$ cat config.mk
export PLATFORM = ihp-sg13g2
export DESIGN_NAME = dmem_port_arbiter
export DESIGN_NICKNAME = d
export VERILOG_FILES = /design/src/rtl/dmem_port_arbiter.sv
export SDC_FILE = /design/constraint.sdc
export NUM_CORES = 1
export LEC_CHECK = 0
export ABC_CLOCK_PERIOD_IN_PS = 1600
export BUFFER_PORTS_ARGS = -buffer_cell sg13g2_buf_2
export CAP_MARGIN = 0
export CORE_ASPECT_RATIO = 1.4
export CORE_MARGIN = 18
export CORE_UTILIZATION = 34
export CTS_CLUSTER_DIAMETER = 80
export CTS_CLUSTER_SIZE = 4
export DETAILED_ROUTE_END_ITERATION = 7
export PLACE_DENSITY_LB_ADDON = 0.08
export SYNTH_ARGS = -nofsm -noshare
export SYNTH_HDL_FRONTEND = slang
export SYNTH_SLANG_ARGS = --single-unit
$ cat constraint.sdc
create_clock -name clk -period 1.6 [get_ports clk]
set_input_delay 0.32 -clock clk [delete_from_list [all_inputs] [get_ports clk]]
set_output_delay 0.32 -clock clk [all_outputs]
set_load 0.005 [all_outputs]
$ cat src/rtl/dmem_port_arbiter.sv
// Round-robin arbiter sharing one data-memory port between a CPU port (p0) and a debug/DMA port (p1).
// Define DMEM_PORT_ARB_PERF_CNT_EN to add saturating grant and conflict counters.
module dmem_port_arbiter #(
  parameter int DATA_W   = 8,
  parameter int D_ADDR_W = 12
`ifdef DMEM_PORT_ARB_PERF_CNT_EN
  ,
  parameter int CNT_W    = 16
`endif
) (
  input  logic                clk,
  input  logic                reset,
  input  logic                p0_req,
  input  logic                p0_we,
  input  logic [D_ADDR_W-1:0] p0_addr,
  input  logic [DATA_W-1:0]   p0_wdata,
  output logic                p0_gnt,
  output logic                p0_rvalid,
  output logic [DATA_W-1:0]   p0_rdata,
  input  logic                p1_req,
  input  logic                p1_we,
  input  logic [D_ADDR_W-1:0] p1_addr,
  input  logic [DATA_W-1:0]   p1_wdata,
  output logic                p1_gnt,
  output logic                p1_rvalid,
  output logic [DATA_W-1:0]   p1_rdata,
  output logic [D_ADDR_W-1:0] mem_addr,
  output logic [DATA_W-1:0]   mem_wdata,
  output logic                mem_we,
  output logic                mem_oe,
  input  logic [DATA_W-1:0]   mem_rdata
`ifdef DMEM_PORT_ARB_PERF_CNT_EN
  ,
  output logic [CNT_W-1:0]    p0_grant_cnt,
  output logic [CNT_W-1:0]    p1_grant_cnt,
  output logic [CNT_W-1:0]    conflict_cnt
`endif
);

  logic                r_last_owner;
  logic                r_s1_owner;
  logic                w_gnt0;
  logic                w_gnt1;
  logic                w_any_gnt;
  logic                w_g_we;
  logic [D_ADDR_W-1:0] w_g_addr;
  logic [DATA_W-1:0]   w_g_wdata;

  // On conflict the port that did not win last time is granted.
  always_comb begin
    // NOTE: every combinational output gets a default first so no path leaves it unassigned (no latch).
    w_gnt0 = 1'b0;
    w_gnt1 = 1'b0;
    if (p0_req && p1_req) begin
      w_gnt0 = r_last_owner;
      w_gnt1 = !r_last_owner;
    end else begin
      w_gnt0 = p0_req;
      w_gnt1 = p1_req;
    end
  end

  assign p0_gnt    = w_gnt0;
  assign p1_gnt    = w_gnt1;
  assign w_any_gnt = w_gnt0 | w_gnt1;
  assign w_g_we    = w_gnt1 ? p1_we    : p0_we;
  assign w_g_addr  = w_gnt1 ? p1_addr  : p0_addr;
  assign w_g_wdata = w_gnt1 ? p1_wdata : p0_wdata;

  // Stage 1: registered memory request; mem_oe doubles as the stage-1 is_read flag.
  always_ff @(posedge clk or posedge reset) begin
    if (reset) begin
      r_last_owner <= 1'b1;
      r_s1_owner   <= 1'b0;
      mem_addr     <= '0;
      mem_wdata    <= '0;
      mem_we       <= 1'b0;
      mem_oe       <= 1'b0;
    end else begin
      // NOTE: state registers use non-blocking assignments so every flop samples pre-edge values.
      mem_we <= w_any_gnt & w_g_we;
      mem_oe <= w_any_gnt & !w_g_we;
      if (w_any_gnt) begin
        mem_addr     <= w_g_addr;
        mem_wdata    <= w_g_wdata;
        r_s1_owner   <= w_gnt1;
        r_last_owner <= w_gnt1;
      end
    end
  end

  // Stage 2: capture read data for the owner; rdata holds between returns.
  always_ff @(posedge clk or posedge reset) begin
    if (reset) begin
      p0_rvalid <= 1'b0;
      p1_rvalid <= 1'b0;
      p0_rdata  <= '0;
      p1_rdata  <= '0;
    end else begin
      p0_rvalid <= mem_oe & !r_s1_owner;
      p1_rvalid <= mem_oe & r_s1_owner;
      if (mem_oe && !r_s1_owner) p0_rdata <= mem_rdata;
      if (mem_oe && r_s1_owner)  p1_rdata <= mem_rdata;
    end
  end

`ifdef DMEM_PORT_ARB_PERF_CNT_EN
  logic w_conflict;
  assign w_conflict = p0_req & p1_req;

  // Counters saturate at all-ones instead of wrapping.
  always_ff @(posedge clk or posedge reset) begin
    if (reset) begin
      p0_grant_cnt <= '0;
      p1_grant_cnt <= '0;
      conflict_cnt <= '0;
    end else begin
      if (w_gnt0 && (p0_grant_cnt != '1))     p0_grant_cnt <= p0_grant_cnt + CNT_W'(1);
      if (w_gnt1 && (p1_grant_cnt != '1))     p1_grant_cnt <= p1_grant_cnt + CNT_W'(1);
      if (w_conflict && (conflict_cnt != '1)) conflict_cnt <= conflict_cnt + CNT_W'(1);
    end
  end
`endif

endmodule

==> metrics, run 1 <==
fmax=885.3 MHz; top_reg_cell synth=dfrbpq_1; pins over their fanout limit=0; Inserted Clock Buffers=9; design area=4643 sq um; kind of critical path=in -> out; ANT nets after route=0; DR top layer=Metal4; Nets=360; drt drc=0; multi-input combinational cell area=approximately 1200 sq um; GR Util All Layers=6.022%; Die H=156.9 microns; CTS root buffer=buf_4; number of global-route vias before repair=approximately 1,800; Slew Viols, Final=0; Final Hold Viols=0; Hold EP=mem_oe; cell depth of the worst hold path=2; Vias/cell=approximately 5.4; PostCTS Resize Cnt=0; drt pass-1 iters=4; initial antenna violation count=0; first-pass GRT wire length=12,250 microns; H-tree depth=3; cell count after synthesis=190; worst-path fanout max=6; most common cell in the synthesized netlist=dfrbpq_1; CTS tree=done; crit start category=primary input; Worst Tran Pin Value=~250 ps; via count=1,674; crit-path leading delay family=buffers and inverters; RSZ-0062 raised after global routing=false; Final Skew=2.512 ps; internal reg-to-reg setup slack=between 600 and 700 ps; area of the core=approximately 10,000 sq um; CP max stage cell=buf_1; diode count=0; fill count=620; row cnt=31; worst path bufs/invs=4; final wirelength=8336 microns; VDD IR max=0.004035 V; CTS max path bufs=2; Initial Utilization=between 30% and 40%; Metal2 WL=roughly 5000 microns; Rel. slew slack=between 90% and 100%; Post-CTS Setup Inserts=0; I/O Buffers=95; # IOs=96; Placer Congestion=~0.52; Metal4 routed WL=125 microns; Final min period=1130 ps; Yosys top cell by area=dfrbpq_1; gr ovfl total=0; r2r endpoint=p0_rdata[6]; crit-path cells=buf_2 -> buf_1 -> o21ai_1 -> inv_1 -> buf_2; CP arrival=around 810 ps; reg2reg start=mem_oe; Reg clk slew, reported paths=40 ps; DRT iter0 DRCs=128; placed cell areas=4480 sq um; register bit total from synthesis=42; most used cell, CP=buf_2; pwr dens=564.3 nW/um^2; hold crit path type=in -> reg; Critical Path End Type=primary output; largest net degree at the start of global routing=9; # Taps=0; Overall Power=between 0.002 and 0.003 W; status=finished clean; DR WL/cell=26.89 microns; dpl hpwl=6829 microns; post-synth top area share=~58%; Final Setup Violations=0; hold_buf cts=0; Die W=122.4 microns; DIE AREA=19,210 sq um; Commonest cells post-synth=42 x dfrbpq_1, 26 x inv_1, 21 x nor2b_1; Max Cap Viol=0; routed wl Metal3=3205 microns; clock sinks=between 40 and 50; Critical Path Max Stage Delay=150 ps; largest cells by area after synthesis=dfrbpq_1 58%, a221oi_1 8.2%, mux2_1 8.2%; CP required=1280 ps; Yosys cell types=19; final setup TNS=0 ps; Syn Nets=244; FF-to-FF path depth=3; Hold Path Origin=p0_we; fin crit share=between 70% and 80%; synth warn=1; FF/Latch Area=2058 sq um; Area Growth Syn to Fin=30.69%; syn avg cell area=18.70 sq um; synthesized cell area=approximately 3600 sq um; P_leak=363.5 nW; layout cell share with drive strength beyond 1=35.81%; Clock Latency Late Sink=230 ps; Seq/Total Area, Yosys=57.92%
layout by cell type, fill, tap and decap left out:
master,n
inv_1,32
o21ai_1,5
nor2_1,20
nand3_1,1
mux2_1,16
dfrbpq_1,42
buf_8,1
a221oi_1,20
buf_4,11
nor2b_2,1
nand3b_1,1
nor2b_1,21
nand2b_1,1
a21oi_1,20
nand2b_2,1
nor2_2,1
nand2_1,1
buf_2,96
buf_1,19
through the flow:
stage	hold slack, ps	util [%]	instances	worst slack [ps]
finish	240.1	46.12	310	470.4
global route	222.4	46.12	310	397.8
global placement	303.5	44.49	295	457.3
detailed placement	306.9	44.49	295	420.7
floorplan	277.7	-	190	340.0
CTS	230.8	46.12	310	456.3
worst reg2reg max path, stage by stage (launching register included):
cell	delay, ps
dfrbpq_1	190
nor2b_1	180
buf_1	220
mux2_1	200
kinds of logic after synthesis:
family | after synthesis | share of synthesized area (%)
AOI/OAI and AO/OA | 45 | 14.56
buffers and inverters | 39 | 7.763
DFF | 42 | 57.92
muxes | 16 | 8.172
and+or+nand+nor | 48 | 11.59
per-layer routing:
| metal | track usage, % | vias to the layer above |
|---|---|---|
| Metal5 | 0 | - |
| Metal4 | 0 | 0 |
| Metal3 | 8.172 | 31 |
| Metal2 | 16.80 | 726 |
| Metal1 | - | 917 |
power by group:
| part | internal [W] | switching (W) |
|---|---|---|
| sequential | 0.00165 | 0.0000602 |
| clock | 0.000218 | 0.000242 |
| combinational | 0.000267 | 0.000185 |
| total | 0.00213 | 0.000487 |
worst max path at each step:
stage	depth (start not counted)	slack, ps	startpoint	end
2_1_floorplan	1	340	reset	mem_addr[0]
3_3_place_gp	5	460	p0_req	mem_wdata[3]
3_5_place_dp	5	420	p0_req	mem_addr[2]
4_1_cts	4	460	p0_req	p1_gnt
5_1_grt	4	400	r_last_owner	p0_gnt
6_report	5	470	p0_req	p0_gnt
registers in the layout, indices dropped and copies added (netlist names):
name	flops
mem_addr	12
mem_oe	1
mem_wdata	8
mem_we	1
p0_rdata	8
p0_rvalid	1
p1_rdata	8
p1_rvalid	1
r_last_owner	1
r_s1_owner	1
layout make-up:
cell class / count / share of cell area, %
Multi-Input combinational cell: 109 / 26.26
Sequential cell: 42 / 44.31
Timing Repair Buffer: 118 / 22.86
Inverter: 26 / 3.048
Clock buffer: 9 / 2.814
Clock inverter: 6 / 0.7034
Power figures use the tool's default switching activity.
==> run 2: changes to the inputs <==
--- a/config.mk
+++ b/config.mk
@@ -5,7 +5,8 @@
 export SDC_FILE = /design/constraint.sdc
 export NUM_CORES = 1
 export LEC_CHECK = 0
-export ABC_CLOCK_PERIOD_IN_PS = 1600
+export ABC_AREA = 1
+export ABC_CLOCK_PERIOD_IN_PS = 1080
 export BUFFER_PORTS_ARGS = -buffer_cell sg13g2_buf_2
 export CAP_MARGIN = 0
 export CORE_ASPECT_RATIO = 1.4
==> constraint.sdc (replaced) <==
create_clock -name clk -period 1.08 [get_ports clk]
set_input_delay 0.216 -clock clk [delete_from_list [all_inputs] [get_ports clk]]
set_output_delay 0.216 -clock clk [all_outputs]
set_load 0.005 [all_outputs]
==> metrics, run 2 <==
status=finished clean; sequential fraction of design power=66.2% (+1.0 points); reg2reg start=r_last_owner; pins over their fanout limit=0 (unchanged); CTS tree=done; crit path launch=r_last_owner; Initial Utilization=34.84% (-0.44 points); fill count=630 (+1.6%); worst-path fanout max=8 (+2); largest net degree at the start of global routing=9 (unchanged); fin crit share=between 90 and 100%; Biggest register=mem_addr; Slew Viols, Final=0 (unchanged); Seq/Total Area, Yosys=59.65% (+1.7 points); initial antenna violation count=0 (unchanged); final setup TNS=0 ps (unchanged); I/O Buffers=95 (unchanged); fmax=1019 MHz; cell count after synthesis=201 (+5.8%); first-pass GRT wire length=12,020 microns (-1.9%); sw power=0.0007522 W (+54%); Stages on worst setup path=5 (unchanged); Vias/cell=5.111 (-5.3%); P_leak=354.5 nW (-2.5%); CP max stage cell=dfrbpq_1; most frequent cells in the layout=100 x buf_2, 44 x nand3_1, 42 x nand2_1, 42 x dfrbpq_1, 23 x nand2_2; area of the core=9899 sq um (-1.7%); Largest register FFs=12 (unchanged); worst hold slack=163.3 ps (-76.81 ps); PostCTS Resize Cnt=0 (unchanged); layout cell share with drive strength beyond 1=41.80% (+6.0 points); synthesized cell area=3449 sq um (-2.9%); kind of critical path=reg -> out; drt drc=0 (unchanged); r2r endpoint=mem_addr[8]; # IOs=96 (unchanged); crit start category=register; DR WL/cell=25.12 microns (-6.6%); crit-path leading delay family=buffers and inverters; FF/Latch Area=2058 sq um (unchanged); CP Capture Point=p0_gnt; switching share of power=19.66% (+1.1 points); diode count=0 (unchanged); Critical Path End Type=primary output; clock sinks=42 (unchanged); Max Cap Viol=0 (unchanged); Final Setup Violations=0 (unchanged); Overall Power=0.003826 W (+46%); row cnt=31 (unchanged); Die W=121.1 microns (-1.0%); CTS root buffer=buf_4; internal reg-to-reg setup slack=250 ps (-440 ps); post-synth top area share=59.65% (+1.7 points); Placer Congestion=0.5485 (+5.5%); gr ovfl total=0 (unchanged); CTS max path bufs=2 (unchanged); Worst Tran Pin Value=236.5 ps (-11.83 ps); ANT nets after route=0 (unchanged); hold crit path type=in -> reg; Area Growth Syn to Fin=30.88%; Nets=373 (+3.6%); DRT iter0 DRCs=85 (-34%); pre-CTS WS=87.36 ps (-333.4 ps); crit-path cells=nand2_2 -> buf_2 -> nand2_1 -> inv_1 -> buf_2; CP arrival=770 ps (-40 ps); Final WS setup=98.21 ps (-372.2 ps); hold_buf cts=0 (unchanged); GR Util All Layers=6.053% (+0.032 points); syn avg cell area=17.16 sq um (-8.2%); Clock Latency Late Sink=230 ps (about the same); largest cells by area after synthesis=dfrbpq_1 60%, nand3_1 12%, nand2_1 8.8%; most common cell in the synthesized netlist=nand3_1; FF-to-FF path depth=5 (+2); Reg clk slew, reported paths=50 ps (about the same); synth warn=1 (unchanged); Final Skew=7.178 ps (+4.666 ps); via count=1,651 (-1.4%); Inserted Clock Buffers=9 (unchanged); # Taps=0 (unchanged); H-tree depth=3 (unchanged); DIE AREA=18,800 sq um (-2.1%); most common cell after layout, fill and taps aside=buf_2; Final Hold Viols=0 (unchanged); multi-input combinational cell area=1150 sq um (-5.7%); Syn Nets=255 (+4.5%); most used cell, CP=buf_2; Die H=155.2 microns (-1.1%); pwr dens=847.6 nW/um^2 (+50%); register bit total from synthesis=42 (unchanged); VDD IR max=0.004865 V (+21%); RSZ-0062 raised after global routing=false; CP required=860 ps (-420 ps); Critical Path Max Stage Delay=200 ps (+50 ps); drt pass-1 iters=4 (unchanged); number of global-route vias before repair=1,746 (-2.2%); worst path bufs/invs=3 (-1); Gate power share=15.8% (-1.4 points); Rel. slew slack=90.57% (+0.47 points); Int Pwr=0.003074 W (+44%); final wirelength=8113 microns (-2.7%); Yosys top cell by area=dfrbpq_1; Post-CTS Setup Inserts=0 (unchanged); Yosys cell types=13 (-6); Final min period=981.8 ps; Commonest cells post-synth=44 x nand3_1, 42 x dfrbpq_1, 42 x nand2_1; dpl hpwl=6665 microns (-2.4%); top_reg_cell synth=dfrbpq_1; clock network power share=18.0% (+0.4 points)
## run 2: cell types whose count changed in the layout (fill, tap and decap cells not counted), sizes merged, moves of 8 or more
| cell | delta |
|---|---|
| a21oi | -20 |
| inv | -8 |
| nor2b | -20 |
| nand3 | +43 |
| mux2 | -16 |
| nand2 | +64 |
| a221oi | -20 |
| o21ai | +12 |
| nor2 | -20 |
## run 2: routing by layer
metal	vias up	GRT usage (%)	part of all wire, %	wire length (microns)
Metal1	926	-	-	-
Metal2	707	16.35	58	4707
Metal3	18	8.644	41	3310
Metal4	0	0	1.2	94
Metal5	-	0	0	0
## run 2: worst min path at each step
stage	start	end	slack [ps]	cells after the start
finish	p1_wdata[5]	mem_wdata[5]	160	3
global route	p1_wdata[5]	mem_wdata[5]	140	3
CTS	p1_wdata[5]	mem_wdata[5]	150	3
detailed placement	p1_rdata[4]	p1_rdata[4]	280	2
global placement	p1_rdata[2]	p1_rdata[2]	280	2
floorplan	p0_rdata[0]	p0_rdata[0]	280	2
## run 2: through the flow
| stage | util, % | instances | instance area (sq um) |
|---|---|---|---|
| after CTS | 45.60 | 323 | 4514 |
| after global placement | 43.95 | 308 | 4351 |
| after global routing | 45.60 | 323 | 4514 |
| final | 45.60 | 323 | 4514 |
| after floorplan | - | 201 | 3451 |
| after detailed placement | 43.95 | 308 | 4351 |
## run 2: final cells by class
type	instances	area share, %
Sequential cell	42	45.58
Multi-Input combinational cell	130	25.48
Timing Repair Buffer	118	22.99
Clock buffer	9	2.894
Inverter	18	2.331
Clock inverter	6	0.7235
## run 2: logic make-up after synthesis
kind of cell / after synthesis / synth area share, %
AND/OR/NAND/NOR: 112 / 28.51
flip-flops: 42 / 59.65
buffers and inverters: 29 / 6.996
AO/OA/AOI/OAI: 18 / 4.840
## run 2: tightest hold or removal path, stage by stage
cell	delay, ps
buf_2	60
nand2_2	30
nand3_1	50
## run 2: power groups by stage
stage	clock network [W]	registers [W]	logic [W]
after floorplan	0	0.00255	0.000258
after global placement	0	0.00256	0.000612
after detailed placement	0	0.00256	0.000621
after CTS	0.000715	0.00254	0.000622
after global routing	0.000777	0.00256	0.000680
final	0.000688	0.00253	0.000604
==> run 3: changes to the inputs <==
--- a/config.mk
+++ b/config.mk
@@ -10,7 +10,7 @@
 export BUFFER_PORTS_ARGS = -buffer_cell sg13g2_buf_2
 export CAP_MARGIN = 0
 export CORE_ASPECT_RATIO = 1.4
-export CORE_MARGIN = 18
+export CORE_MARGIN = 20
 export CORE_UTILIZATION = 34
 export CTS_CLUSTER_DIAMETER = 80
 export CTS_CLUSTER_SIZE = 4
==> metrics, run 3 (same netlist as run 2, synthesis figures left out) <==
# Taps=0 (unchanged); layout cell share with drive strength beyond 1=41.34% (-0.46 points); most common cell after layout, fill and taps aside=buf_2; Area Growth Syn to Fin=33.19%; largest net degree at the start of global routing=9 (unchanged); pre-CTS WS=111.8 ps (+24.45 ps); Die W=125.1 microns (+3.3%); crit-path cells=nand2_2 -> nand2_2 -> buf_8 -> buf_2; FF/Latch Area=2058 sq um (unchanged); clock sinks=42 (unchanged); fin crit share=91.96% (+1.0 points); Nets=379 (+1.6%); Inserted Clock Buffers=9 (unchanged); fill count=603 (-4.3%); area of the core=9634 sq um (-2.7%); Vias/cell=4.976 (-2.7%); multi-input combinational cell area=1150 sq um (unchanged); row cnt=30 (-3.2%); first-pass GRT wire length=12,410 microns (+3.2%); Final Skew=3.707 ps (-3.472 ps); most frequent cells in the layout=98 x buf_2, 44 x nand3_1, 42 x nand2_1, 42 x dfrbpq_1; most used cell, CP=nand2_2; Clock Latency Late Sink=230 ps (about the same); Worst Tran Pin Value=226.6 ps (-9.880 ps); Overall Power=0.003850 W (+0.62%); Max Cap Viol=0 (unchanged); H-tree depth=3 (unchanged); via count=1,637 (-0.85%); diode count=0 (unchanged); fmax=1007 MHz (-1.1%); drt drc=0 (unchanged); CP required=860 ps (about the same); I/O Buffers=95 (unchanged); Final WS setup=86.88 ps (-11.33 ps); Placer Congestion=0.5751 (+4.8%); Reg clk slew, reported paths=50 ps (about the same); Post-CTS Setup Inserts=0 (unchanged); final setup TNS=0 ps (unchanged); RSZ-0062 raised after global routing=false; crit start category=register; GR Util All Layers=5.859% (-0.19 points); Rel. slew slack=90.96% (+0.39 points); pins over their fanout limit=0 (unchanged); DRT iter0 DRCs=68 (-20%); CTS max path bufs=2 (unchanged); ANT nets after route=0 (unchanged); hold crit path type=in -> reg; initial antenna violation count=0 (unchanged); Critical Path End Type=primary output; gr ovfl total=0 (unchanged); drt pass-1 iters=4 (unchanged); Final Hold Viols=0 (unchanged); Final Setup Violations=0 (unchanged); DR WL/cell=25.38 microns (+1.0%); P_leak=337.0 nW (-4.9%); CTS root buffer=buf_4; kind of critical path=reg -> out; Die H=159.2 microns (+2.6%); VDD IR max=0.03014 V (+520%); Initial Utilization=35.80% (+0.96 points); status=finished clean; Biggest register=mem_addr; pwr dens=838.0 nW/um^2 (-1.1%); CP arrival=780 ps (about the same); Final min period=993.1 ps (+11.33 ps); CP max stage cell=dfrbpq_1; CTS tree=done; dpl hpwl=6992 microns (+4.9%); Largest register FFs=12 (unchanged); DIE AREA=19,920 sq um (+6.0%); Critical Path Max Stage Delay=190 ps (about the same); # IOs=96 (unchanged); Slew Viols, Final=0 (unchanged); number of global-route vias before repair=1,770 (+1.4%); final wirelength=8349 microns (+2.9%); worst-path fanout max=8 (unchanged)
-- run 3: final timing paths --
| kind | from | endpoint | slack [ps] | cells after the start |
|---|---|---|---|---|
| setup / recovery | r_last_owner | p1_gnt | 90 | 4 |
| hold / removal | p1_wdata[6] | mem_wdata[6] | 160 | 3 |
| setup reg to reg | r_last_owner | mem_addr[1] | 250 | 5 |
| hold reg to reg | p0_rdata[2] | p0_rdata[2] | 290 | 2 |
| max in group asynchronous | reset | mem_wdata[7] | 510 | 4 |
| min in group asynchronous | reset | mem_addr[7] | 250 | 2 |
-- run 3: metal layers --
metal   share of wire, %  global-route usage (%)  up-vias  wire length [microns]
Metal1                 -                       -      935                      -
Metal2                58                   15.78      690                   4842
Metal3                42                   8.508       12                   3473
Metal4              0.40                       0        0                     33
Metal5                 0                       0        -                      0
-- run 3: power breakdown --
| part | internal (W) | total [W] | switching, W |
|---|---|---|---|
| Combinational | 0.000319 | 0.000622 | 0.000303 |
| Sequential | 0.00245 | 0.00254 | 0.0000894 |
| Clock | 0.000323 | 0.000693 | 0.000369 |
-- run 3: through the flow --
| step | cells | hold WS (ps) | area [sq um] | utilization, % |
|---|---|---|---|---|
| after floorplan | 201 | 275.9 | 3451 | - |
| after global placement | 314 | 276.9 | 4425 | 45.93 |
| after detailed placement | 314 | 281.0 | 4425 | 45.93 |
| after CTS | 329 | 150.6 | 4589 | 47.63 |
| after global routing | 329 | 140.7 | 4594 | 47.68 |
| final | 329 | 160.7 | 4594 | 47.68 |
-- run 3: final cells by class --
type                    count  share of cell area, %
clock buffers               9                  2.844
inverters                  18                  2.291
clock inverters             6                 0.7109
multi-input cells         130                  25.04
flip-flops and latches     42                  44.79
repair buffers            124                  24.33
-- run 3: repair_timing --
item,4_1_cts,5_1_grt
endpoints found under the setup margin,0,1
hold endpoints to repair,0,0
gates resized for setup,0,1
hold buffers,0,0
-- run 3: critical path: cells and delay by family, from the launching register on --
| kind | cells | cell delay [ps] |
|---|---|---|
| DFF | 1 | 190 |
| and+or+nand+nor | 2 | 150 |
| buffers and inverters | 2 | 200 |
